File: src/rtl/mean_accumulator_pkg.sv
// mean_accumulator_pkg
//   Shared definitions for the frame-mean controller and the binary_divider
//   it drives: operand/quotient widths, the controller state encoding and a
//   small zero-extension helper used when handing 8-bit values to the
//   16-bit divider operands.
package mean_accumulator_pkg;

    localparam int SAMPLE_W  = 8;   // width of one input sample
    localparam int OPERAND_W = 16;  // divider dividend/divisor width
    localparam int QUOT_W    = 8;   // divider quotient width (= mean width)
    localparam int COUNT_W   = 8;   // internal sample counter width

    typedef enum logic [1:0] {
        IDLE      = 2'd0,
        ACCUM     = 2'd1,
        LAUNCH    = 2'd2,
        WAIT_DONE = 2'd3
    } state_t;

    // Zero-extend an 8-bit value to divider operand width.
    function automatic logic [OPERAND_W-1:0] zext_operand(input logic [COUNT_W-1:0] value);
        return {{(OPERAND_W - COUNT_W){1'b0}}, value};
    endfunction

endpackage

File: src/rtl/mean_accumulator_if.sv
// mean_accumulator_if
//   Bundles the sample-source side and the divider side of mean_accumulator.
//   Ports (signals):
//     frame_start, sample_valid, sample_data, frame_end  - sample source
//     g_dividend_Q, g_divider_Q, div_enable               - to binary_divider
//     div_quotient, div_done                              - from binary_divider
//     mean, mean_valid, busy, sat_flag, div_err           - result/status
//   Modports:
//     master - the accumulator itself (drives divider operands and results)
//     slave  - the surrounding environment (sample source + divider)
interface mean_accumulator_if;
    import mean_accumulator_pkg::*;

    logic                 frame_start;
    logic                 sample_valid;
    logic [SAMPLE_W-1:0]  sample_data;
    logic                 frame_end;
    logic [OPERAND_W-1:0] g_dividend_Q;
    logic [OPERAND_W-1:0] g_divider_Q;
    logic                 div_enable;
    logic [QUOT_W-1:0]    div_quotient;
    logic                 div_done;
    logic [QUOT_W-1:0]    mean;
    logic                 mean_valid;
    logic                 busy;
    logic                 sat_flag;
    logic                 div_err;

    modport master (
        input  frame_start, sample_valid, sample_data, frame_end,
        input  div_quotient, div_done,
        output g_dividend_Q, g_divider_Q, div_enable,
        output mean, mean_valid, busy, sat_flag, div_err
    );

    modport slave (
        output frame_start, sample_valid, sample_data, frame_end,
        output div_quotient, div_done,
        input  g_dividend_Q, g_divider_Q, div_enable,
        input  mean, mean_valid, busy, sat_flag, div_err
    );

endinterface

File: src/rtl/mean_sample_acc.sv
// mean_sample_acc
//   Sum/count accumulator for one frame of samples, with saturation at
//   MAX_SAMPLES. Exposes the *next* sum and count so the controller can
//   capture the final totals (including a sample arriving together with
//   frame_end) on the same edge that closes the frame.
//   Ports:
//     clk, reset   - clock, synchronous active-low reset
//     clear        - restart the frame: sum, count and sat_flag to 0
//     enable       - a valid sample is offered this cycle
//     sample_data  - unsigned sample
//     sum_next     - sum after this cycle's update
//     count_next   - count after this cycle's update
//     sat_flag     - a sample was dropped because the cap was reached
module mean_sample_acc
    import mean_accumulator_pkg::*;
#(
    parameter int MAX_SAMPLES = 255
) (
    input  logic                 clk,
    input  logic                 reset,
    input  logic                 clear,
    input  logic                 enable,
    input  logic [SAMPLE_W-1:0]  sample_data,
    output logic [OPERAND_W-1:0] sum_next,
    output logic [COUNT_W-1:0]   count_next,
    output logic                 sat_flag
);

    // 8-bit counter and 255 * 255 < 2^16 keep both the count and the sum
    // from wrapping.
    if (MAX_SAMPLES < 1 || MAX_SAMPLES > 255) begin : g_bad_cap
        $error("MAX_SAMPLES must be in 1..255");
    end

    localparam logic [COUNT_W-1:0] COUNT_CAP = COUNT_W'(MAX_SAMPLES);

    logic [OPERAND_W-1:0] sum;
    logic [COUNT_W-1:0]   count;
    logic                 at_cap;
    logic                 accept;
    logic                 dropped;

    assign at_cap  = (count == COUNT_CAP);
    assign accept  = enable && !at_cap;
    assign dropped = enable && at_cap;

    always_comb begin
        // NOTE: every output of a combinational block gets a default first so
        // no path leaves it unassigned, which would infer a latch.
        sum_next   = sum;
        count_next = count;
        if (clear) begin
            sum_next   = '0;
            count_next = '0;
        end else if (accept) begin
            sum_next   = sum + zext_operand(sample_data);
            count_next = count + 1'b1;
        end
    end

    always_ff @(posedge clk) begin
        // NOTE: sequential state uses non-blocking assignments so every
        // register samples pre-edge values regardless of statement order.
        if (!reset) begin
            sum      <= '0;
            count    <= '0;
            sat_flag <= 1'b0;
        end else begin
            sum   <= sum_next;
            count <= count_next;
            if (clear) begin
                sat_flag <= 1'b0;
            end else if (dropped) begin
                sat_flag <= 1'b1;
            end
        end
    end

endmodule

File: src/rtl/mean_accumulator.sv
// mean_accumulator
//   Frame-mean controller in front of binary_divider. Accumulates a frame of
//   8-bit samples, hands sum and count to the divider at frame end, waits for
//   div_done and captures the quotient as the frame mean.
//   Ports:
//     clk    - system clock, rising edge
//     reset  - synchronous active-low reset
//     bus    - mean_accumulator_if.master: sample source, divider operands
//              and handshake, mean/mean_valid, busy, sat_flag, div_err
//   Parameters:
//     MAX_SAMPLES    - per-frame sample cap (<= 255)
//     TIMEOUT_CYCLES - divider watchdog limit (only with DIV_TIMEOUT_EN)
//   Build option:
//     DIV_TIMEOUT_EN - when defined, WAIT_DONE gives up after TIMEOUT_CYCLES
//                      cycles without div_done, flags div_err and reports a
//                      zero mean. When undefined, WAIT_DONE waits forever.
module mean_accumulator
    import mean_accumulator_pkg::*;
#(
    parameter int MAX_SAMPLES    = 255,
    parameter int TIMEOUT_CYCLES = 64
) (
    input  logic               clk,
    input  logic               reset,
    mean_accumulator_if.master bus
);

    if (TIMEOUT_CYCLES < 1) begin : g_bad_timeout
        $error("TIMEOUT_CYCLES must be at least 1");
    end

    state_t state;
    state_t next_state;

    logic                 acc_clear;
    logic                 acc_enable;
    logic [OPERAND_W-1:0] sum_next;
    logic [COUNT_W-1:0]   count_next;
    logic                 acc_sat;

    logic                 load_operands;
    logic                 close_empty;
    logic                 accept_done;
    logic                 timeout_hit;
    logic                 wait_expired;
    logic                 div_enable_c;
    logic                 busy_c;

    logic [OPERAND_W-1:0] dividend_q;
    logic [OPERAND_W-1:0] divider_q;
    logic [QUOT_W-1:0]    mean_q;
    logic                 mean_valid_q;
    logic                 div_err_q;

    // Accumulator control is decoded outside the FSM block so the next-state
    // logic can look at count_next without forming a combinational loop.
    // frame_start wins over a same-cycle sample or frame_end.
    assign acc_clear  = bus.frame_start && (state == IDLE || state == ACCUM);
    assign acc_enable = (state == ACCUM) && bus.sample_valid && !bus.frame_start;

    mean_sample_acc #(
        .MAX_SAMPLES (MAX_SAMPLES)
    ) u_acc (
        .clk         (clk),
        .reset       (reset),
        .clear       (acc_clear),
        .enable      (acc_enable),
        .sample_data (bus.sample_data),
        .sum_next    (sum_next),
        .count_next  (count_next),
        .sat_flag    (acc_sat)
    );

`ifdef DIV_TIMEOUT_EN
    localparam int                TO_W    = $clog2(TIMEOUT_CYCLES + 1);
    localparam logic [TO_W-1:0]   TO_LAST = TO_W'(TIMEOUT_CYCLES - 1);

    logic [TO_W-1:0] wait_cnt;

    // Counts WAIT_DONE cycles; 0 on the first one, so the watchdog fires on
    // the edge that ends the TIMEOUT_CYCLES-th waiting cycle.
    always_ff @(posedge clk) begin
        if (!reset) begin
            wait_cnt <= '0;
        end else if (state == WAIT_DONE) begin
            wait_cnt <= wait_cnt + 1'b1;
        end else begin
            wait_cnt <= '0;
        end
    end

    assign wait_expired = (wait_cnt == TO_LAST);
`else
    assign wait_expired = 1'b0;
`endif

    always_ff @(posedge clk) begin
        if (!reset) begin
            state <= IDLE;
        end else begin
            state <= next_state;
        end
    end

    always_comb begin
        next_state    = state;
        load_operands = 1'b0;
        close_empty   = 1'b0;
        accept_done   = 1'b0;
        timeout_hit   = 1'b0;
        div_enable_c  = 1'b0;
        busy_c        = 1'b0;

        case (state)
            IDLE: begin
                if (bus.frame_start) begin
                    next_state = ACCUM;
                end
            end

            ACCUM: begin
                // A restart keeps us in ACCUM and masks frame_end.
                if (!bus.frame_start && bus.frame_end) begin
                    if (count_next == '0) begin
                        next_state  = IDLE;
                        close_empty = 1'b1;
                    end else begin
                        next_state    = LAUNCH;
                        load_operands = 1'b1;
                    end
                end
            end

            LAUNCH: begin
                // div_done is deliberately not looked at here: a level left
                // high from a previous operation must not complete this one.
                div_enable_c = 1'b1;
                busy_c       = 1'b1;
                next_state   = WAIT_DONE;
            end

            WAIT_DONE: begin
                busy_c = 1'b1;
                if (bus.div_done) begin
                    accept_done = 1'b1;
                    next_state  = IDLE;
                end else if (wait_expired) begin
                    timeout_hit = 1'b1;
                    next_state  = IDLE;
                end
            end

            default: begin
                next_state = IDLE;
            end
        endcase
    end

    // Result and operand registers. Operands load on the edge that leaves
    // ACCUM, from the accumulator's next values, so they are already valid
    // during the LAUNCH cycle and stay put until the next launch.
    always_ff @(posedge clk) begin
        if (!reset) begin
            dividend_q   <= '0;
            divider_q    <= '0;
            mean_q       <= '0;
            mean_valid_q <= 1'b0;
            div_err_q    <= 1'b0;
        end else begin
            mean_valid_q <= 1'b0;

            if (acc_clear) begin
                div_err_q <= 1'b0;
            end

            if (load_operands) begin
                dividend_q <= sum_next;
                divider_q  <= zext_operand(count_next);
            end

            if (close_empty || timeout_hit) begin
                div_err_q    <= 1'b1;
                mean_q       <= '0;
                mean_valid_q <= 1'b1;
            end else if (accept_done) begin
                mean_q       <= bus.div_quotient;
                mean_valid_q <= 1'b1;
            end
        end
    end

    assign bus.g_dividend_Q = dividend_q;
    assign bus.g_divider_Q  = divider_q;
    assign bus.div_enable   = div_enable_c;
    assign bus.busy         = busy_c;
    assign bus.mean         = mean_q;
    assign bus.mean_valid   = mean_valid_q;
    assign bus.sat_flag     = acc_sat;
    assign bus.div_err      = div_err_q;

endmodule

File: src/flat_wrapper.sv
// flat-port wrapper written by rule: the top's interface ports become plain ports
module mean_accumulator_flat import mean_accumulator_pkg::*;
#(
    parameter int MAX_SAMPLES    = 255,
    parameter int TIMEOUT_CYCLES = 64
)
  (clk, reset, bus_frame_start, bus_sample_valid, bus_sample_data, bus_frame_end, bus_div_quotient, bus_div_done, bus_g_dividend_Q, bus_g_divider_Q, bus_div_enable, bus_mean, bus_mean_valid, bus_busy, bus_sat_flag, bus_div_err);
  mean_accumulator_if bus_i ();
  input  logic clk;
  input  logic reset;
  input wire logic [$bits(bus_i.frame_start)-1:0] bus_frame_start;
  input wire logic [$bits(bus_i.sample_valid)-1:0] bus_sample_valid;
  input wire logic [$bits(bus_i.sample_data)-1:0] bus_sample_data;
  input wire logic [$bits(bus_i.frame_end)-1:0] bus_frame_end;
  input wire logic [$bits(bus_i.div_quotient)-1:0] bus_div_quotient;
  input wire logic [$bits(bus_i.div_done)-1:0] bus_div_done;
  output wire logic [$bits(bus_i.g_dividend_Q)-1:0] bus_g_dividend_Q;
  output wire logic [$bits(bus_i.g_divider_Q)-1:0] bus_g_divider_Q;
  output wire logic [$bits(bus_i.div_enable)-1:0] bus_div_enable;
  output wire logic [$bits(bus_i.mean)-1:0] bus_mean;
  output wire logic [$bits(bus_i.mean_valid)-1:0] bus_mean_valid;
  output wire logic [$bits(bus_i.busy)-1:0] bus_busy;
  output wire logic [$bits(bus_i.sat_flag)-1:0] bus_sat_flag;
  output wire logic [$bits(bus_i.div_err)-1:0] bus_div_err;
  assign bus_i.frame_start = bus_frame_start;
  assign bus_i.sample_valid = bus_sample_valid;
  assign bus_i.sample_data = bus_sample_data;
  assign bus_i.frame_end = bus_frame_end;
  assign bus_i.div_quotient = bus_div_quotient;
  assign bus_i.div_done = bus_div_done;
  assign bus_g_dividend_Q = bus_i.g_dividend_Q;
  assign bus_g_divider_Q = bus_i.g_divider_Q;
  assign bus_div_enable = bus_i.div_enable;
  assign bus_mean = bus_i.mean;
  assign bus_mean_valid = bus_i.mean_valid;
  assign bus_busy = bus_i.busy;
  assign bus_sat_flag = bus_i.sat_flag;
  assign bus_div_err = bus_i.div_err;
  mean_accumulator #(.MAX_SAMPLES(MAX_SAMPLES), .TIMEOUT_CYCLES(TIMEOUT_CYCLES)) u_core (.clk(clk), .reset(reset), .bus(bus_i));
endmodule
File: config.mk
export PLATFORM = ihp-sg13g2
export DESIGN_NAME = mean_accumulator_flat
export DESIGN_NICKNAME = d
export VERILOG_FILES = /design/src/rtl/mean_accumulator_pkg.sv /design/src/rtl/mean_accumulator_if.sv /design/src/rtl/mean_sample_acc.sv /design/src/rtl/mean_accumulator.sv /design/src/flat_wrapper.sv
export SDC_FILE = /design/constraint.sdc
export NUM_CORES = 1
export LEC_CHECK = 0
export CAP_MARGIN = 20
export CELL_PAD_IN_SITES_DETAIL_PLACEMENT = 1
export CELL_PAD_IN_SITES_GLOBAL_PLACEMENT = 2
export CORE_UTILIZATION = 41
export DETAILED_ROUTE_END_ITERATION = 6
export DONT_BUFFER_PORTS = 1
export PLACE_DENSITY = 0.84
export SYNTH_ARGS = -nofsm -noshare
export SYNTH_HDL_FRONTEND = slang
export SYNTH_SLANG_ARGS = --single-unit
File: constraint.sdc
create_clock -name clk -period 2 [get_ports clk]
set_input_delay 0.3 -clock clk [delete_from_list [all_inputs] [get_ports clk]]
set_output_delay 0.3 -clock clk [all_outputs]
set_load 0.01 [all_outputs]
File: ihp-sg13g2_excerpts/config.mk
# Excerpt of ihp-sg13g2/config.mk
# A value set with ?= is a default, which the design's own settings replace.
export DONT_USE_CELLS += \
sg13g2_lgcp_1 \
sg13g2_sighold \
sg13g2_slgcp_1 \
sg13g2_dfrbp_2
export IO_PLACER_V ?= Metal2
export IO_PLACER_H ?= Metal3
export CORE_MARGIN ?= 17.5
export PLACE_DENSITY ?= 0.65
export MIN_ROUTING_LAYER    ?= Metal2
export MAX_ROUTING_LAYER    ?= Metal5
File: ihp-sg13g2_excerpts/tech.lef
# Excerpt of ihp-sg13g2/lef/sg13g2_tech.lef
LAYER Metal1
  TYPE ROUTING ;
  DIRECTION HORIZONTAL ;
  PITCH 0.42 ;
  WIDTH 0.16 ;
END Metal1
LAYER Metal2
  TYPE ROUTING ;
  DIRECTION VERTICAL ;
  PITCH 0.48 ;
  WIDTH 0.20 ;
END Metal2
LAYER Metal3
  TYPE ROUTING ;
  DIRECTION HORIZONTAL ;
  PITCH 0.42 ;
  WIDTH 0.20 ;
END Metal3
LAYER Metal4
  TYPE ROUTING ;
  DIRECTION VERTICAL ;
  PITCH 0.48 ;
  WIDTH 0.20 ;
END Metal4
LAYER Metal5
  TYPE ROUTING ;
  DIRECTION HORIZONTAL ;
  PITCH 0.42 ;
  WIDTH 0.20 ;
END Metal5
# Excerpt of ihp-sg13g2/lef/sg13g2_stdcell.lef
SITE CoreSite
  CLASS CORE ;
  SIZE 0.48 BY 3.78 ;
END CoreSite
File: ihp-sg13g2_excerpts/setRC.tcl
# Excerpt of ihp-sg13g2/setRC.tcl
# kohm/um and pF/um, for estimates until the routed wires are extracted.
set_layer_rc -layer Metal2 -resistance 2.53519E-03 -capacitance 1.69121E-04
set_layer_rc -layer Metal3 -resistance 1.54329E-03 -capacitance 1.82832E-04
set_layer_rc -layer Metal4 -resistance 6.31424E-04 -capacitance 1.66454E-04
set_layer_rc -layer Metal5 -resistance 6.84051E-04 -capacitance 8.57431E-05
set_wire_rc -signal -resistance 2.07259E-03 -capacitance 1.73072E-04
set_wire_rc -clock -resistance 2.48603E-03 -capacitance 1.44812E-04
File: ihp-sg13g2_excerpts/cells.lib
/* Parts of the Liberty data used for synthesis and timing (excerpt, values as in the source).
   Cells: for some kinds of gate, the type with the most instances after synthesis (run 1). It also
   covers part of the worst setup path after synthesis (run 1). Delay tables are given for some arcs
   of that path, cut to the rows and columns near its slews and loads. Further tables are examples,
   with their first few index points only. Other cells, attributes and tables are omitted. */
/* ihp-sg13g2/lib/sg13g2_stdcell_typ_1p20V_25C.lib */
library (sg13g2_stdcell_typ_1p20V_25C) {
  delay_model : table_lookup;
  capacitive_load_unit (1,pf);
  leakage_power_unit : "1pW";
  time_unit : "1ns";
  voltage_unit : "1V";
  input_threshold_pct_fall : 50;
  input_threshold_pct_rise : 50;
  nom_temperature : 25;
  nom_voltage : 1.2;
  output_threshold_pct_fall : 50;
  output_threshold_pct_rise : 50;
  slew_lower_threshold_pct_fall : 20;
  slew_lower_threshold_pct_rise : 20;
  slew_upper_threshold_pct_fall : 80;
  slew_upper_threshold_pct_rise : 80;
  operating_conditions (sg13g2_stdcell_typ_1p20V_25C) {
    process : 1;
    temperature : 25;
    voltage : 1.2;
  }
  power_lut_template (POWER_7x7ds1) {
    variable_1 : input_transition_time;
    variable_2 : total_output_net_capacitance;
  }
  lu_table_template (TIMING_DELAY_7x7ds1) {
    variable_1 : input_net_transition;
    variable_2 : total_output_net_capacitance;
  }
  power_lut_template (passive_POWER_7x1ds1) {
    variable_1 : input_transition_time;
  }
  cell (sg13g2_a21oi_1) {
    area : 9.072;
    cell_leakage_power : 114.477;
    pin (Y) {
      direction : "output";
      function : "!((A1*A2)+B1)";
    }
    pin (A1) {
      direction : "input";
      capacitance : 0.00301392;
    }
    pin (A2) {
      direction : "input";
      capacitance : 0.00304949;
    }
    pin (B1) {
      direction : "input";
      capacitance : 0.00287829;
    }
  }
  cell (sg13g2_a21oi_2) {
    area : 14.5152;
    pin (Y) {
      direction : "output";
      function : "!((A1*A2)+B1)";
      timing () {
        related_pin : "A1";
        timing_sense : negative_unate;
        timing_type : combinational;
        cell_rise (TIMING_DELAY_7x7ds1) {
          index_1 ("0.0966, 0.174");
          index_2 ("0.001, 0.0468");
          values ( \
            "0.0672979, 0.210893", \
            "0.0802396, 0.238021" \
          );
        }
      }
    }
    pin (A1) {
      direction : "input";
      capacitance : 0.00581304;
    }
    pin (A2) {
      direction : "input";
      capacitance : 0.00608028;
    }
    pin (B1) {
      direction : "input";
      capacitance : 0.00564011;
    }
  }
  cell (sg13g2_buf_8) {
    area : 23.5872;
    pin (X) {
      direction : "output";
      function : "A";
      timing () {
        related_pin : "A";
        timing_sense : positive_unate;
        timing_type : combinational;
        cell_rise (TIMING_DELAY_7x7ds1) {
          index_1 ("0.0186, 0.0966, 0.174, 0.3294");
          index_2 ("0.001, 0.1872");
          values ( \
            "0.0558704, 0.128711", \
            "0.0936785, 0.167695", \
            "0.118276, 0.194256", \
            "0.153844, 0.234287" \
          );
        }
      }
    }
    pin (A) {
      direction : "input";
      capacitance : 0.00856578;
    }
  }
  cell (sg13g2_dfrbpq_1) {
    area : 48.9888;
    cell_leakage_power : 510.516;
    pin (Q) {
      direction : "output";
      function : "IQ";
    }
    pin (CLK) {
      direction : "input";
      capacitance : 0.00276968;
      internal_power () {
        rise_power (passive_POWER_7x1ds1) {
          index_1 ("0.0186, 0.0966, 0.174");
          values ( \
            "0.0110468, 0.0106605, 0.0106869" \
          );
        }
      }
    }
    pin (D) {
      direction : "input";
      capacitance : 0.00141962;
    }
    pin (RESET_B) {
      direction : "input";
      capacitance : 0.00508666;
    }
    ff (IQ,IQN) {
      clear : "RESET_B'";
      clocked_on : "CLK";
      next_state : "D";
    }
  }
  cell (sg13g2_nand2_1) {
    area : 7.2576;
    cell_leakage_power : 81.2456;
    pin (Y) {
      direction : "output";
      function : "!(A*B)";
    }
    pin (A) {
      direction : "input";
      capacitance : 0.00288593;
    }
    pin (B) {
      direction : "input";
      capacitance : 0.00297812;
    }
  }
  cell (sg13g2_nand3_1) {
    area : 9.072;
    pin (Y) {
      direction : "output";
      function : "!(A*B*C)";
      timing () {
        related_pin : "C";
        timing_sense : negative_unate;
        timing_type : combinational;
        cell_fall (TIMING_DELAY_7x7ds1) {
          index_1 ("0.0186, 0.0966, 0.174");
          index_2 ("0.001, 0.0234, 0.039");
          values ( \
            "0.0571511, 0.192513, 0.285443", \
            "0.0828929, 0.223763, 0.317191", \
            "0.099889, 0.250183, 0.344842" \
          );
        }
      }
    }
    pin (A) {
      direction : "input";
      capacitance : 0.00287977;
    }
    pin (B) {
      direction : "input";
      capacitance : 0.00300949;
    }
    pin (C) {
      direction : "input";
      capacitance : 0.00297917;
    }
  }
  cell (sg13g2_nor2_1) {
    area : 7.2576;
    cell_leakage_power : 82.9235;
    pin (Y) {
      direction : "output";
      function : "!(A+B)";
      internal_power () {
        related_pin : "B";
        rise_power (POWER_7x7ds1) {
          index_1 ("0.0186, 0.0966, 0.174");
          index_2 ("0.001, 0.0234, 0.039");
          values ( \
            "0.00214703, 0.00254861, 0.00255102", \
            "0.00206685, 0.00230515, 0.00233929", \
            "0.00221496, 0.00228389, 0.00230219" \
          );
        }
      }
    }
    pin (A) {
      direction : "input";
      capacitance : 0.00304068;
    }
    pin (B) {
      direction : "input";
      capacitance : 0.00291906;
    }
  }
  cell (sg13g2_nor4_2) {
    area : 21.7728;
    pin (Y) {
      direction : "output";
      function : "!(A+B+C+D)";
      timing () {
        related_pin : "C";
        timing_sense : negative_unate;
        timing_type : combinational;
        cell_rise (TIMING_DELAY_7x7ds1) {
          index_1 ("0.0186, 0.0966, 0.174");
          index_2 ("0.001, 0.0468, 0.078");
          values ( \
            "0.0914896, 0.366506, 0.550948", \
            "0.115165, 0.392629, 0.577629", \
            "0.13108, 0.416917, 0.602156" \
          );
        }
      }
    }
    pin (A) {
      direction : "input";
      capacitance : 0.00575888;
    }
    pin (B) {
      direction : "input";
      capacitance : 0.00571716;
    }
    pin (C) {
      direction : "input";
      capacitance : 0.00567206;
    }
    pin (D) {
      direction : "input";
      capacitance : 0.00553397;
    }
  }
  cell (sg13g2_or2_1) {
    area : 9.072;
    pin (X) {
      direction : "output";
      function : "(A+B)";
      timing () {
        related_pin : "B";
        timing_sense : positive_unate;
        timing_type : combinational;
        cell_fall (TIMING_DELAY_7x7ds1) {
          index_1 ("0.0186, 0.0966");
          index_2 ("0.001, 0.0234");
          values ( \
            "0.0860163, 0.150795", \
            "0.117977, 0.183621" \
          );
        }
      }
    }
    pin (A) {
      direction : "input";
      capacitance : 0.00246875;
    }
    pin (B) {
      direction : "input";
      capacitance : 0.00229712;
    }
  }
}
* Use of the excerpt's cells after synthesis (run 1)
** Cells by type
- dfrbpq_1 :: number 61, total area 2988.3 sq um
- nor2_1 :: number 40, total area 290.3 sq um
- nand2_1 :: number 30, total area 217.7 sq um
- a21oi_1 :: number 24, total area 217.7 sq um
- nand3_1 :: number 20, total area 181.4 sq um
- or2_1 :: number 8, total area 72.6 sq um
- buf_8 :: number 2, total area 47.2 sq um
- nor4_2 :: number 1, total area 21.8 sq um
- a21oi_2 :: number 1, total area 14.5 sq um
- types not in the excerpt (26) :: number 174, total area 1877.8 sq um
- all cells :: number 361, total area 5929.3 sq um

* Cell delays on the worst setup path before layout (run 1)
No wires, ideal clock.
** Launch
- Path type :: in2reg
- Arrival at the input port :: 0.3000 ns
** Arcs
- or2_1 :: arc B to X, edge in and out fall to fall, slew at the input 0.0000 ns, fanout 2, load capacitance 0.0086 pF, arc delay 0.1003 ns, output arrival 0.4003 ns
- nor4_2 :: arc C to Y, edge in and out fall to rise, slew at the input 0.0448 ns, fanout 6, load capacitance 0.0172 pF, arc delay 0.1970 ns, output arrival 0.5973 ns
- a21o_1 :: arc A2 to X, edge in and out rise to rise, slew at the input 0.2091 ns, fanout 1, load capacitance 0.0031 pF, arc delay 0.1572 ns, output arrival 0.7546 ns
- nand3_1 :: arc C to Y, edge in and out rise to fall, slew at the input 0.0323 ns, fanout 4, load capacitance 0.0144 pF, arc delay 0.1435 ns, output arrival 0.8980 ns
- a21oi_2 :: arc A1 to Y, edge in and out fall to rise, slew at the input 0.1487 ns, fanout 4, load capacitance 0.0202 pF, arc delay 0.1401 ns, output arrival 1.0381 ns
- buf_8 :: arc A to X, edge in and out rise to rise, slew at the input 0.1210 ns, fanout 10, load capacitance 0.0438 pF, arc delay 0.1186 ns, output arrival 1.1567 ns
- buf_8 :: arc A to X, edge in and out rise to rise, slew at the input 0.0393 ns, fanout 10, load capacitance 0.0312 pF, arc delay 0.0778 ns, output arrival 1.2345 ns
- nand4_1 :: arc C to Y, edge in and out rise to fall, slew at the input 0.0298 ns, fanout 1, load capacitance 0.0030 pF, arc delay 0.0992 ns, output arrival 1.3336 ns
- a21oi_1 :: arc A1 to Y, edge in and out fall to rise, slew at the input 0.0842 ns, fanout 1, load capacitance 0.0014 pF, arc delay 0.0711 ns, output arrival 1.4047 ns
** At the end point
- Arrival :: 1.4047 ns
- Data required time :: 1.8736 ns
- Path slack :: 0.4689 ns

==> key figures, run 1 <==
Drt
  – Routed vias: 2621
  – # DRC: 0
  – TritonRoute pass-1 iters: 4
  – Post-route ant nets: 0
  – WL final: 11500 µm
  – WL per Instance: 25.72 µm
  – Vias per cell: 5.864
  – Starting DRC count in detailed routing: 110

Floorplan
  – Initial Utilization: 42.17%
  – Ports: 67
  – # Taps: 0
  – Die area: 24110 µm²
  – CORE AREA: 14060 µm²
  – Die H: 155.3 µm
  – Die Span X: 155.3 µm
  – Row Count: 31

Worst setup path
  – Startpoint Class: flip-flop
  – CP required: 2.21 ns
  – Arrival time worst endpoint: 2.05 ns
  – Critical path peak fanout: 8
  – Endpoint class of the critical path: flip-flop
  – Setup CP Type: reg -> reg

STA
  – Tmin final: 1.843 ns
  – Fin. max-slew vios: 0
  – Worst Tran Pin Value: 0.3262 ns
  – Final Hold Vio Count: 0
  – Hold_ws: 0.06541 ns
  – Setup ws final: 0.1573 ns
  – Max Freq: 0.5427 GHz
  – Rel. slew slack: 86.99%
  – Max-fanout violation count: 1
  – Final period util: 92.13%
  – Final Setup Violations: 0
  – Sum Neg Setup Slack: 0 ns
  – Post-Route Skew: 0.003402 ns

Cells and area
  – Share of cells above drive strength 1: 5.369%
  – N_diodes: 0
  – Nets: 468
  – Layout area overhead: 14.35%
  – Final non-filler cell total: 447
  – Post-route cell area: 6780 µm²

Place
  – Routability congestion estimate: 0.4811
  – Placed cells: 423
  – Area of placed instances: 6343 µm²
  – Setup WS pre-CTS: 0.1727 ns
  – Post-DP HPWL: 9100 µm
  – I/O Buffers: 0

Flow run
  – Max cap viols: 0

Global routing
  – Global Route Usage Sum: 6.652%
  – Largest net degree at the start of global routing: 19
  – Vias in the first global route: 2762
  – Initial antenna violation count: 0
  – First-pass GRT wire length: 18040 µm
  – Grt ovf: 0

Clock network
  – Clock-pin slew on the worst setup and hold paths: 0.03 ns
  – Post-CTS sizing: 0
  – H-tree levels: 4
  – Post-CTS Setup Bufs: 0
  – CTS tree: built
  – Worst skew pair latency: 0.33 ns
  – Longest Clk Path Bufs: 2
  – Hold-fix buffers, CTS: 0
  – Clk root buf: buf_4
  – # clock sinks: 61
  – CTS Buf Count: 17

Logic synthesis
  – Mean Syn Cell Area: 16.43 µm²
  – Post-Syn Instances: 361
  – Synth warnings: 1
  – Netlist Area Pre-Place: 5929 µm²
  – Flop and latch count out of synthesis: 61
  – Sequential area share after synthesis: 50.40%
  – Post-synthesis cell type count: 35

Pwr
  – Pwr/cell area: 394.9 nW/µm²
  – VDD IR-drop max: 4386 µV
  – Leakage: 436.8 nW

Run status
  – Violated checks: fanout limit
  – Status: complete, but fails checks

Worst hold path
  – Worst Hold Class: in -> reg
[synth_stat cells]
master,number,area share [%]
nand4_1,15,2.8
nand2_1,30,3.7
a221oi_1,5,1.2
nor4_2,1,0.37
nand2b_1,7,1.1
mux2_1,11,3.4
a21oi_2,1,0.24
o21ai_1,15,2.3
buf_4,1,0.24
and3_1,8,1.7
nor4_1,2,0.37
tielo,1,0.12
nor2_2,1,0.18
inv_2,1,0.12
buf_1,19,2.3
nor2_1,40,4.9
or2_1,8,1.2
xnor2_1,10,2.4
a21oi_1,24,3.7
nand3_1,20,3.1
a22oi_1,4,0.73
and4_1,2,0.49
nor2b_1,8,1.2
xor2_1,12,2.9
nand2_2,1,0.18
and2_1,14,2.1
a21o_1,5,1.1
nand3b_1,1,0.21
or4_1,3,0.73
tiehi,1,0.12
or3_1,5,1.1
dfrbpq_1,61,50
inv_1,14,1.3
buf_8,2,0.80
nor3_1,8,1.2
[worst max-delay path, stage by stage (launching register included)]
cell and delay, ns:
dfrbpq_1 0.24, nand4_1 0.16, nor4_2 0.26, buf_1 0.14, a21o_1 0.13, a22oi_1 0.10, a21oi_2 0.19, buf_2 0.18
nand2_2 0.17, inv_1 0.06, a21o_1 0.10
[path summary, 6_finish.rpt]
check | slack [ns] | start | cells past startpoint | end
worst max-delay path | 0.16 | u_core.u_acc.count[0] | 10 | u_core.bus.g_dividend_Q[4]
worst min-delay path | 0.07 | reset | 1 | u_core.u_acc.count[4]
worst max register to register | 0.16 | u_core.u_acc.count[0] | 10 | u_core.bus.g_dividend_Q[4]
worst min register to register | 0.32 | u_core.bus.g_dividend_Q[10] | 2 | u_core.bus.g_dividend_Q[10]
[power by group]
part | internal (W) | switching [W] | total [W]
Clock | 0.000605 | 0.000339 | 0.000944
Combinational | 0.0000190 | 0.0000544 | 0.0000735
Sequential | 0.00166 | 0.00000351 | 0.00166
[registers in the layout (all words and copies together), names as in the netlist]
name and count:
u_core.bus.g_dividend_Q 16, u_core.state 2, u_core.u_acc.count 8, u_core.bus.mean 8, u_core.bus.g_divider_Q 8, u_core.bus.div_err 1
u_core.u_acc.sat_flag 1, u_core.u_acc.sum 16, u_core.bus.mean_valid 1
[layer usage]
layer	wire, µm	vias up	GRT usage, %
Metal1	-	1385	-
Metal2	6475	1200	17.14
Metal3	4887	34	10.24
Metal4	121	2	0
Metal5	10	-	0
[kinds of logic after synthesis]
family | Yosys count | share of synthesized area (%)
other | 2 | 0.2448
AOI/OAI and AO/OA | 54 | 9.239
xor gates and xnor gates | 22 | 5.386
and+or+nand+nor | 174 | 26.59
muxes | 11 | 3.366
DFF | 61 | 50.40
buffers and inverters | 37 | 4.774
[per-stage QoR]
step / total power, W / utilization (%)
after floorplan: 0.001736 / -
after global routing: 0.002765 / 48.22
final: 0.002677 / 48.22
after detailed placement: 0.001747 / 45.11
after CTS: 0.002700 / 48.01
after global placement: 0.001746 / 45.11
[area by class of cell]
type | instances | area, µm²
Clock buffer | 17 | 391.9
Sequential cell | 61 | 2988
Fill cell | 981 | 7281
Tie cell | 69 | 500.8
Clock inverter | 3 | 16.33
Inverter | 15 | 83.46
Timing Repair Buffer | 21 | 156.0
Multi-Input combinational cell | 261 | 2644
[cells in the final DEF (no fill, tap or decap)]
master	n
dfrbpq_1	61
tiehi	61
nor2_1	40
nand2_1	30
a21oi_1	24
nand3_1	20
buf_1	19
inv_1	17
buf_8	16
nand4_1	15
o21ai_1	15
and2_1	14
xor2_1	12
mux2_1	11
xnor2_1	10
nor2b_1	8
nor3_1	8
or2_1	8
and3_1	8
tielo	8
nand2b_1	7
a21o_1	5
or3_1	5
a221oi_1	5
a22oi_1	4
or4_1	3
nor4_1	2
and4_1	2
buf_2	2
nor4_2	1
a21oi_2	1
inv_2	1
nand3b_1	1
nand2_2	1
nor2_2	1
buf_4	1
Power figures use the tool's default switching activity.
==> run 2: changes to the inputs <==
Settings changed: RECOVER_POWER set to 100.
==> key figures, run 2 (same netlist as run 1, synthesis figures left out) <==
Place
  – I/O Buffers: 0 (unchanged)
  – Post-DP HPWL: 9100 µm (unchanged)
  – Routability congestion estimate: 0.4811 (unchanged)

Worst setup path
  – Setup crit end: u_core.bus.g_dividend_Q[4]
  – Setup CP Type: reg -> reg
  – Arrival time worst endpoint: 2.05 ns (about the same)
  – Endpoint class of the critical path: flip-flop
  – CP Launch Point: u_core.u_acc.count[0]
  – RR Startpoint: u_core.u_acc.count[0]
  – Critical path peak fanout: 8 (unchanged)
  – Worst r2r dst: u_core.bus.g_dividend_Q[4]
  – Most frequent CP cell: a21o_1
  – Crit path largest cell delay: 0.26 ns (about the same)
  – Crit-path cells: nand4_1 > nor4_2 > buf_1 > a21o_1 > a22oi_1 > a21oi_2 > buf_2 > nand2_2 > inv_1 > a21o_1
  – CP required: 2.21 ns (about the same)
  – Worst R2R Path Depth: 10 (unchanged)
  – Reg2reg setup slack: 0.16 ns (about the same)
  – Startpoint Class: flip-flop
  – Crit path max-delay cell type: nor4_2

STA
  – Final Setup Violations: 0 (unchanged)
  – Final Hold Vio Count: 0 (unchanged)
  – Max-fanout violation count: 1 (unchanged)
  – Tmin final: 1.843 ns (-0.000001000 ns)
  – Hold_ws: 0.06544 ns (+0.00003090 ns)
  – Worst Tran Pin Value: 0.3262 ns (unchanged)
  – Post-Route Skew: 0.003402 ns (+0.0000003000 ns)
  – Rel. slew slack: 86.99% (unchanged)
  – Final period util: 92.13% (about the same)
  – Max Freq: 0.5427 GHz (about the same)
  – Fin. max-slew vios: 0 (unchanged)

Floorplan
  – Die area: 24110 µm² (unchanged)
  – Die H: 155.3 µm (unchanged)
  – CORE AREA: 14060 µm² (unchanged)
  – Ports: 67 (unchanged)
  – Die Span X: 155.3 µm (unchanged)
  – Initial Utilization: 42.17% (unchanged)
  – Row Count: 31 (unchanged)
  – # Taps: 0 (unchanged)

Drt
  – WL final: 11500 µm (unchanged)
  – Metal4 routed wirelength: 126 µm (+4.1%)
  – Metal2 Routed Length: 6470 µm (about the same)
  – Routed vias: 2623 (+0.076%)
  – Post-route ant nets: 0 (unchanged)
  – TritonRoute pass-1 iters: 4 (unchanged)
  – # DRC: 0 (unchanged)
  – WL per Instance: 25.72 µm (unchanged)
  – Vias per cell: 5.868 (about the same)
  – DR WL Metal3: 4887 µm (unchanged)
  – Starting DRC count in detailed routing: 110 (unchanged)

Global routing
  – Largest net degree at the start of global routing: 19 (unchanged)
  – Vias in the first global route: 2762 (unchanged)
  – Grt ovf: 0 (unchanged)
  – Global Route Usage Sum: 6.652% (unchanged)
  – First-pass GRT wire length: 18040 µm (unchanged)
  – Initial antenna violation count: 0 (unchanged)

Cells and area
  – Share of cells above drive strength 1: 5.369% (unchanged)
  – # fillers: 981 (unchanged)
  – Layout area overhead: 14.35% (unchanged)
  – N_diodes: 0 (unchanged)
  – Nets: 468 (unchanged)
  – Most frequent cells in the layout: dfrbpq_1, tiehi, nor2_1

Clock network
  – Clock-pin slew on the worst setup and hold paths: 0.03 ns (about the same)
  – CTS Buf Count: 17 (unchanged)
  – # clock sinks: 61 (unchanged)
  – Clk root buf: buf_4
  – Worst skew pair latency: 0.33 ns (about the same)
  – CTS tree: built
  – Longest Clk Path Bufs: 2 (unchanged)
  – H-tree levels: 4 (unchanged)

Worst hold path
  – Worst Hold Class: in -> reg

Pwr
  – VDD IR-drop max: 4386 µV (about the same)
  – Pwr/cell area: 394.9 nW/µm² (about the same)
  – Leakage: 436.8 nW (unchanged)
  – Final Total Pwr: 0.002677 W (about the same)

Run status
  – Status: complete, but fails checks
  – Violated checks: fanout limit

Flow run
  – Max cap viols: 0 (unchanged)
run 2: what timing repair did:
action	4_1_cts	5_1_grt
setup endpoints to repair	0	8
setup buffers	0	4
resized for setup	0	0
endpoints found under the hold margin	0	0
hold buffers	0	0
run 2: critical path, delay by kind of cell (launching register included):
family	cells	cell delay, ns
AOI/OAI and AO/OA	4	0.52
buffers and inverters	3	0.38
and+or+nand+nor	3	0.59
DFF	1	0.24
run 2: cell type report:
class	count	area (µm²)	area share [%]
inverters	15	83.46	1.231
tie cells	69	500.8	7.386
multi-input cells	261	2644	38.99
clock buffers	17	391.9	5.780
flip-flops and latches	61	2988	44.07
repair buffers	21	156.0	2.301
clock inverters	3	16.33	0.2408
run 2: power breakdown:
part           total [W]  internal [W]  switching [W]
Sequential       0.00166       0.00166     0.00000351
Combinational  0.0000735     0.0000190      0.0000544
Clock           0.000944      0.000605       0.000339
run 2: worst min-delay path by stage:
stage,startpoint,to,cells past startpoint
2_1_floorplan,u_core.u_acc.sat_flag,u_core.u_acc.sat_flag,2
3_3_place_gp,u_core.bus.g_dividend_Q[5],u_core.bus.g_dividend_Q[5],2
3_5_place_dp,u_core.bus.g_dividend_Q[14],u_core.bus.g_dividend_Q[14],2
4_1_cts,reset,u_core.u_acc.count[4],1
5_1_grt,reset,u_core.state[0],1
6_report,reset,u_core.u_acc.count[4],1
run 2: metal layers:
| layer | up-vias | GRT usage, % | part of all wire (%) |
|---|---|---|---|
| Metal1 | 1385 | - | - |
| Metal2 | 1201 | 17.14 | 56 |
| Metal3 | 35 | 10.24 | 43 |
| Metal4 | 2 | 0 | 1.1 |
| Metal5 | - | 0 | 0.087 |
run 2: through the flow:
| step | TNS [ns] | instance area [µm²] | utilization (%) | instances | setup slack, ns |
|---|---|---|---|---|---|
| after CTS | 0 | 6751 | 48.01 | 443 | 0.1914 |
| final | 0 | 6780 | 48.22 | 447 | 0.1573 |
| after floorplan | 0 | 6416 | - | 428 | 0.4689 |
| after global routing | -0.2268 | 6780 | 48.22 | 447 | -0.04145 |
| after global placement | 0 | 6343 | 45.11 | 423 | 0.2473 |
| after detailed placement | 0 | 6343 | 45.11 | 423 | 0.1727 |
==> run 3: changes to the inputs <==
Settings changed: CORE_UTILIZATION 41 to 37, PLACE_DENSITY 0.84 to 0.8.
Clock period 2 ns to 1.65 ns, I/O delays scaled along.
==> key figures, run 3 (same netlist as run 1, synthesis figures left out) <==
Worst setup path
  – Crit path largest cell delay: 0.25 ns (about the same)
  – Endpoint class of the critical path: flip-flop
  – Worst R2R Path Depth: 11 (+1)
  – Arrival time worst endpoint: 1.80 ns (-0.25 ns)
  – Crit-path cells: nand4_1 > buf_2 > buf_1 > or2_1 > nand3_1 > nand3_1 > a21oi_2 > buf_8 > nand4_1 > or2_1 > nand4_1
  – Crit path max-delay cell type: dfrbpq_1
  – CP required: 1.86 ns (-0.35 ns)
  – Most frequent CP cell: nand4_1
  – Critical path peak fanout: 8 (unchanged)
  – Bufs and invs on worst path: 3 (unchanged)
  – Startpoint Class: flip-flop
  – RR Startpoint: u_core.u_acc.count[4]
  – Setup CP Type: reg -> reg
  – Delay-heaviest family, CP: simple AND/OR/NAND/NOR gates
  – Worst r2r dst: u_core.bus.g_dividend_Q[12]
  – Reg2reg setup slack: 0.06 ns (-0.10 ns)

Floorplan
  – Die H: 161.6 µm (+4.1%)
  – Initial Utilization: 37.65% (-4.5 points)
  – # Taps: 0 (unchanged)
  – Row Count: 33 (+6.5%)
  – Ports: 67 (unchanged)
  – Die area: 26110 µm² (+8.3%)
  – CORE AREA: 15750 µm² (+12%)
  – Die Span X: 161.6 µm (+4.1%)

Cells and area
  – Most common cell after layout, fill and taps aside: tiehi
  – Post-route cell area: 7232 µm² (+6.7%)
  – Most frequent cells in the layout: tiehi, dfrbpq_1, buf_1
  – N_diodes: 0 (unchanged)
  – Layout Utilization: 45.93% (-2.3 points)
  – Nets: 513 (+9.6%)
  – # fillers: 1103 (+12%)
  – Layout area overhead: 21.97%
  – Share of cells above drive strength 1: 9.959% (+4.6 points)

Drt
  – TritonRoute pass-1 iters: 4 (unchanged)
  – WL per Instance: 24.73 µm (-3.8%)
  – WL final: 12170 µm (+5.9%)
  – Starting DRC count in detailed routing: 115 (+4.5%)
  – # DRC: 0 (unchanged)
  – Vias per cell: 5.608 (-4.4%)
  – Post-route ant nets: 0 (unchanged)
  – Routed vias: 2759 (+5.2%)

Clock network
  – Longest Clk Path Bufs: 2 (unchanged)
  – CTS tree: built
  – Clk root buf: buf_4
  – H-tree levels: 4 (unchanged)
  – Clock-pin slew on the worst setup and hold paths: 0.03 ns (about the same)
  – CTS Buf Count: 17 (unchanged)
  – # clock sinks: 61 (unchanged)
  – Worst skew pair latency: 0.33 ns (about the same)

Place
  – Area of placed instances: 6439 µm² (+1.5%)
  – Routability congestion estimate: 0.4807 (about the same)
  – Post-DP HPWL: 9026 µm (-0.82%)
  – I/O Buffers: 0 (unchanged)

Global routing
  – Global Route Usage Sum: 6.163% (-0.49 points)
  – Metal4 Resource Use GR: 0% (unchanged)
  – Metal2 Use GR: 15.68% (-1.5 points)
  – First-pass GRT wire length: 18040 µm (about the same)
  – Initial antenna violation count: 0 (unchanged)
  – GRT Metal3 Usage: 9.654% (-0.59 points)
  – Largest net degree at the start of global routing: 19 (unchanged)
  – Vias in the first global route: 2804 (+1.5%)
  – Grt ovf: 0 (unchanged)
  – GRT busiest layer: Metal2

Run status
  – Violated checks: fanout limit
  – Status: complete, but fails checks

Pwr
  – Switching Power: 0.0004929 W (+24%)
  – Switching share of power: 15.08% (+0.27 points)
  – Internal power: 0.002774 W (+22%)
  – Power share of the combinational group: 3.2% (+0.5 points)
  – Pwr/cell area: 451.8 nW/µm² (+14%)
  – Seq pwr share: 61.5% (-0.5 points)
  – Leakage: 516.6 nW (+18%)
  – Clk pwr share: 35.3% (about the same)
  – VDD IR-drop max: 4568 µV (+4.1%)

STA
  – Final Setup Violations: 0 (unchanged)
  – Final Hold Vio Count: 0 (unchanged)
  – Worst Tran Pin Value: 0.2680 ns (-0.05819 ns)
  – Final period util: 96.59% (+4.5 points)
  – Max Freq: 0.6275 GHz (+16%)
  – Hold_ws: 0.02046 ns (-0.04498 ns)
  – Max-fanout violation count: 1 (unchanged)
  – Rel. slew slack: 89.31% (+2.3 points)
  – Post-Route Skew: 0.005924 ns (+0.002522 ns)
  – RSZ-0062 raised after global routing: yes
  – Tmin final: 1.594 ns (-0.2490 ns)
  – Fin. max-slew vios: 0 (unchanged)
  – Sum Neg Setup Slack: 0 ns (unchanged)

Worst hold path
  – Worst hold path stage count: 2 (+1)
  – Hold_sp: reset
  – Worst Hold Class: in -> reg
  – Hold endpoint: u_core.bus.g_dividend_Q[8]

Flow run
  – Max cap viols: 0 (unchanged)
-- run 3: cell count changes in the layout (fill, tap and decap cells not counted), sizes merged --
cell         before  now
buf              38   82
dlygate4sd3       0    1
-- run 3: worst register-to-register path: stages, from the launching register on --
cell and delay [ns]:
dfrbpq_1 0.25, nand4_1 0.13, buf_2 0.12, buf_1 0.07, or2_1 0.12, nand3_1 0.05
nand3_1 0.12, a21oi_2 0.18, buf_8 0.14, nand4_1 0.11, or2_1 0.13, nand4_1 0.04
-- run 3: final cells by class --
cell class                 instances  area [µm²]  area share [%]
tie                               69       500.8           6.924
clock buffer                      17       391.9           5.419
inverter                          15       87.09           1.204
clock inverter                     3       16.33          0.2258
timing repair buffer              66       558.8           7.727
sequential                        61        2994           41.39
multi-input combinational        261        2683           37.10
-- run 3: layer usage --
layer / wire [µm] / share of wire [%]
Metal2: 6932 / 57
Metal3: 5061 / 42
Metal5: 0 / 0
Metal4: 176 / 1.4
-- run 3: how the worst max path moves through the flow --
stage	start	endpoint	slack, ns	cells past startpoint
after floorplan	u_core.state[1]	u_core.bus.g_divider_Q[4]	0.16	9
after global placement	u_core.u_acc.count[4]	u_core.bus.g_dividend_Q[14]	0.02	9
after detailed placement	u_core.u_acc.count[4]	u_core.bus.g_dividend_Q[10]	-0.004	9
after CTS	u_core.u_acc.count[3]	u_core.bus.g_dividend_Q[15]	0.02	9
after global routing	u_core.u_acc.count[4]	u_core.bus.g_divider_Q[4]	-0.06	10
final	u_core.u_acc.count[4]	u_core.bus.g_dividend_Q[12]	0.06	11
-- run 3: repair_timing --
| action | 4_1_cts | 5_1_grt |
|---|---|---|
| hold buffers | 0 | 1 |
| pin swaps | 4 | 27 |
| setup endpoints to repair | 10 | 41 |
| setup buffers | 6 | 30 |
| resized for setup | 1 | 20 |
| hold endpoints to repair | 0 | 3 |
-- run 3: power by group through the flow --
stage	Combinational (W)	Sequential [W]	Clock, W
detailed placement	0.0000902	0.00203	0
CTS	0.0000936	0.00201	0.00118
global placement	0.0000892	0.00203	0
global route	0.000119	0.00201	0.00126
floorplan	0.0000746	0.00203	0
finish	0.000104	0.00201	0.00115
-- run 3: stage by stage --
step / setup WS (ns) / total power [W] / std cells
floorplan: 0.1636 / 0.002104 / 428
global placement: 0.01570 / 0.002119 / 436
detailed placement: -0.004174 / 0.002120 / 436
CTS: 0.01622 / 0.003288 / 462
global route: -0.06005 / 0.003391 / 492
finish: 0.05633 / 0.003267 / 492
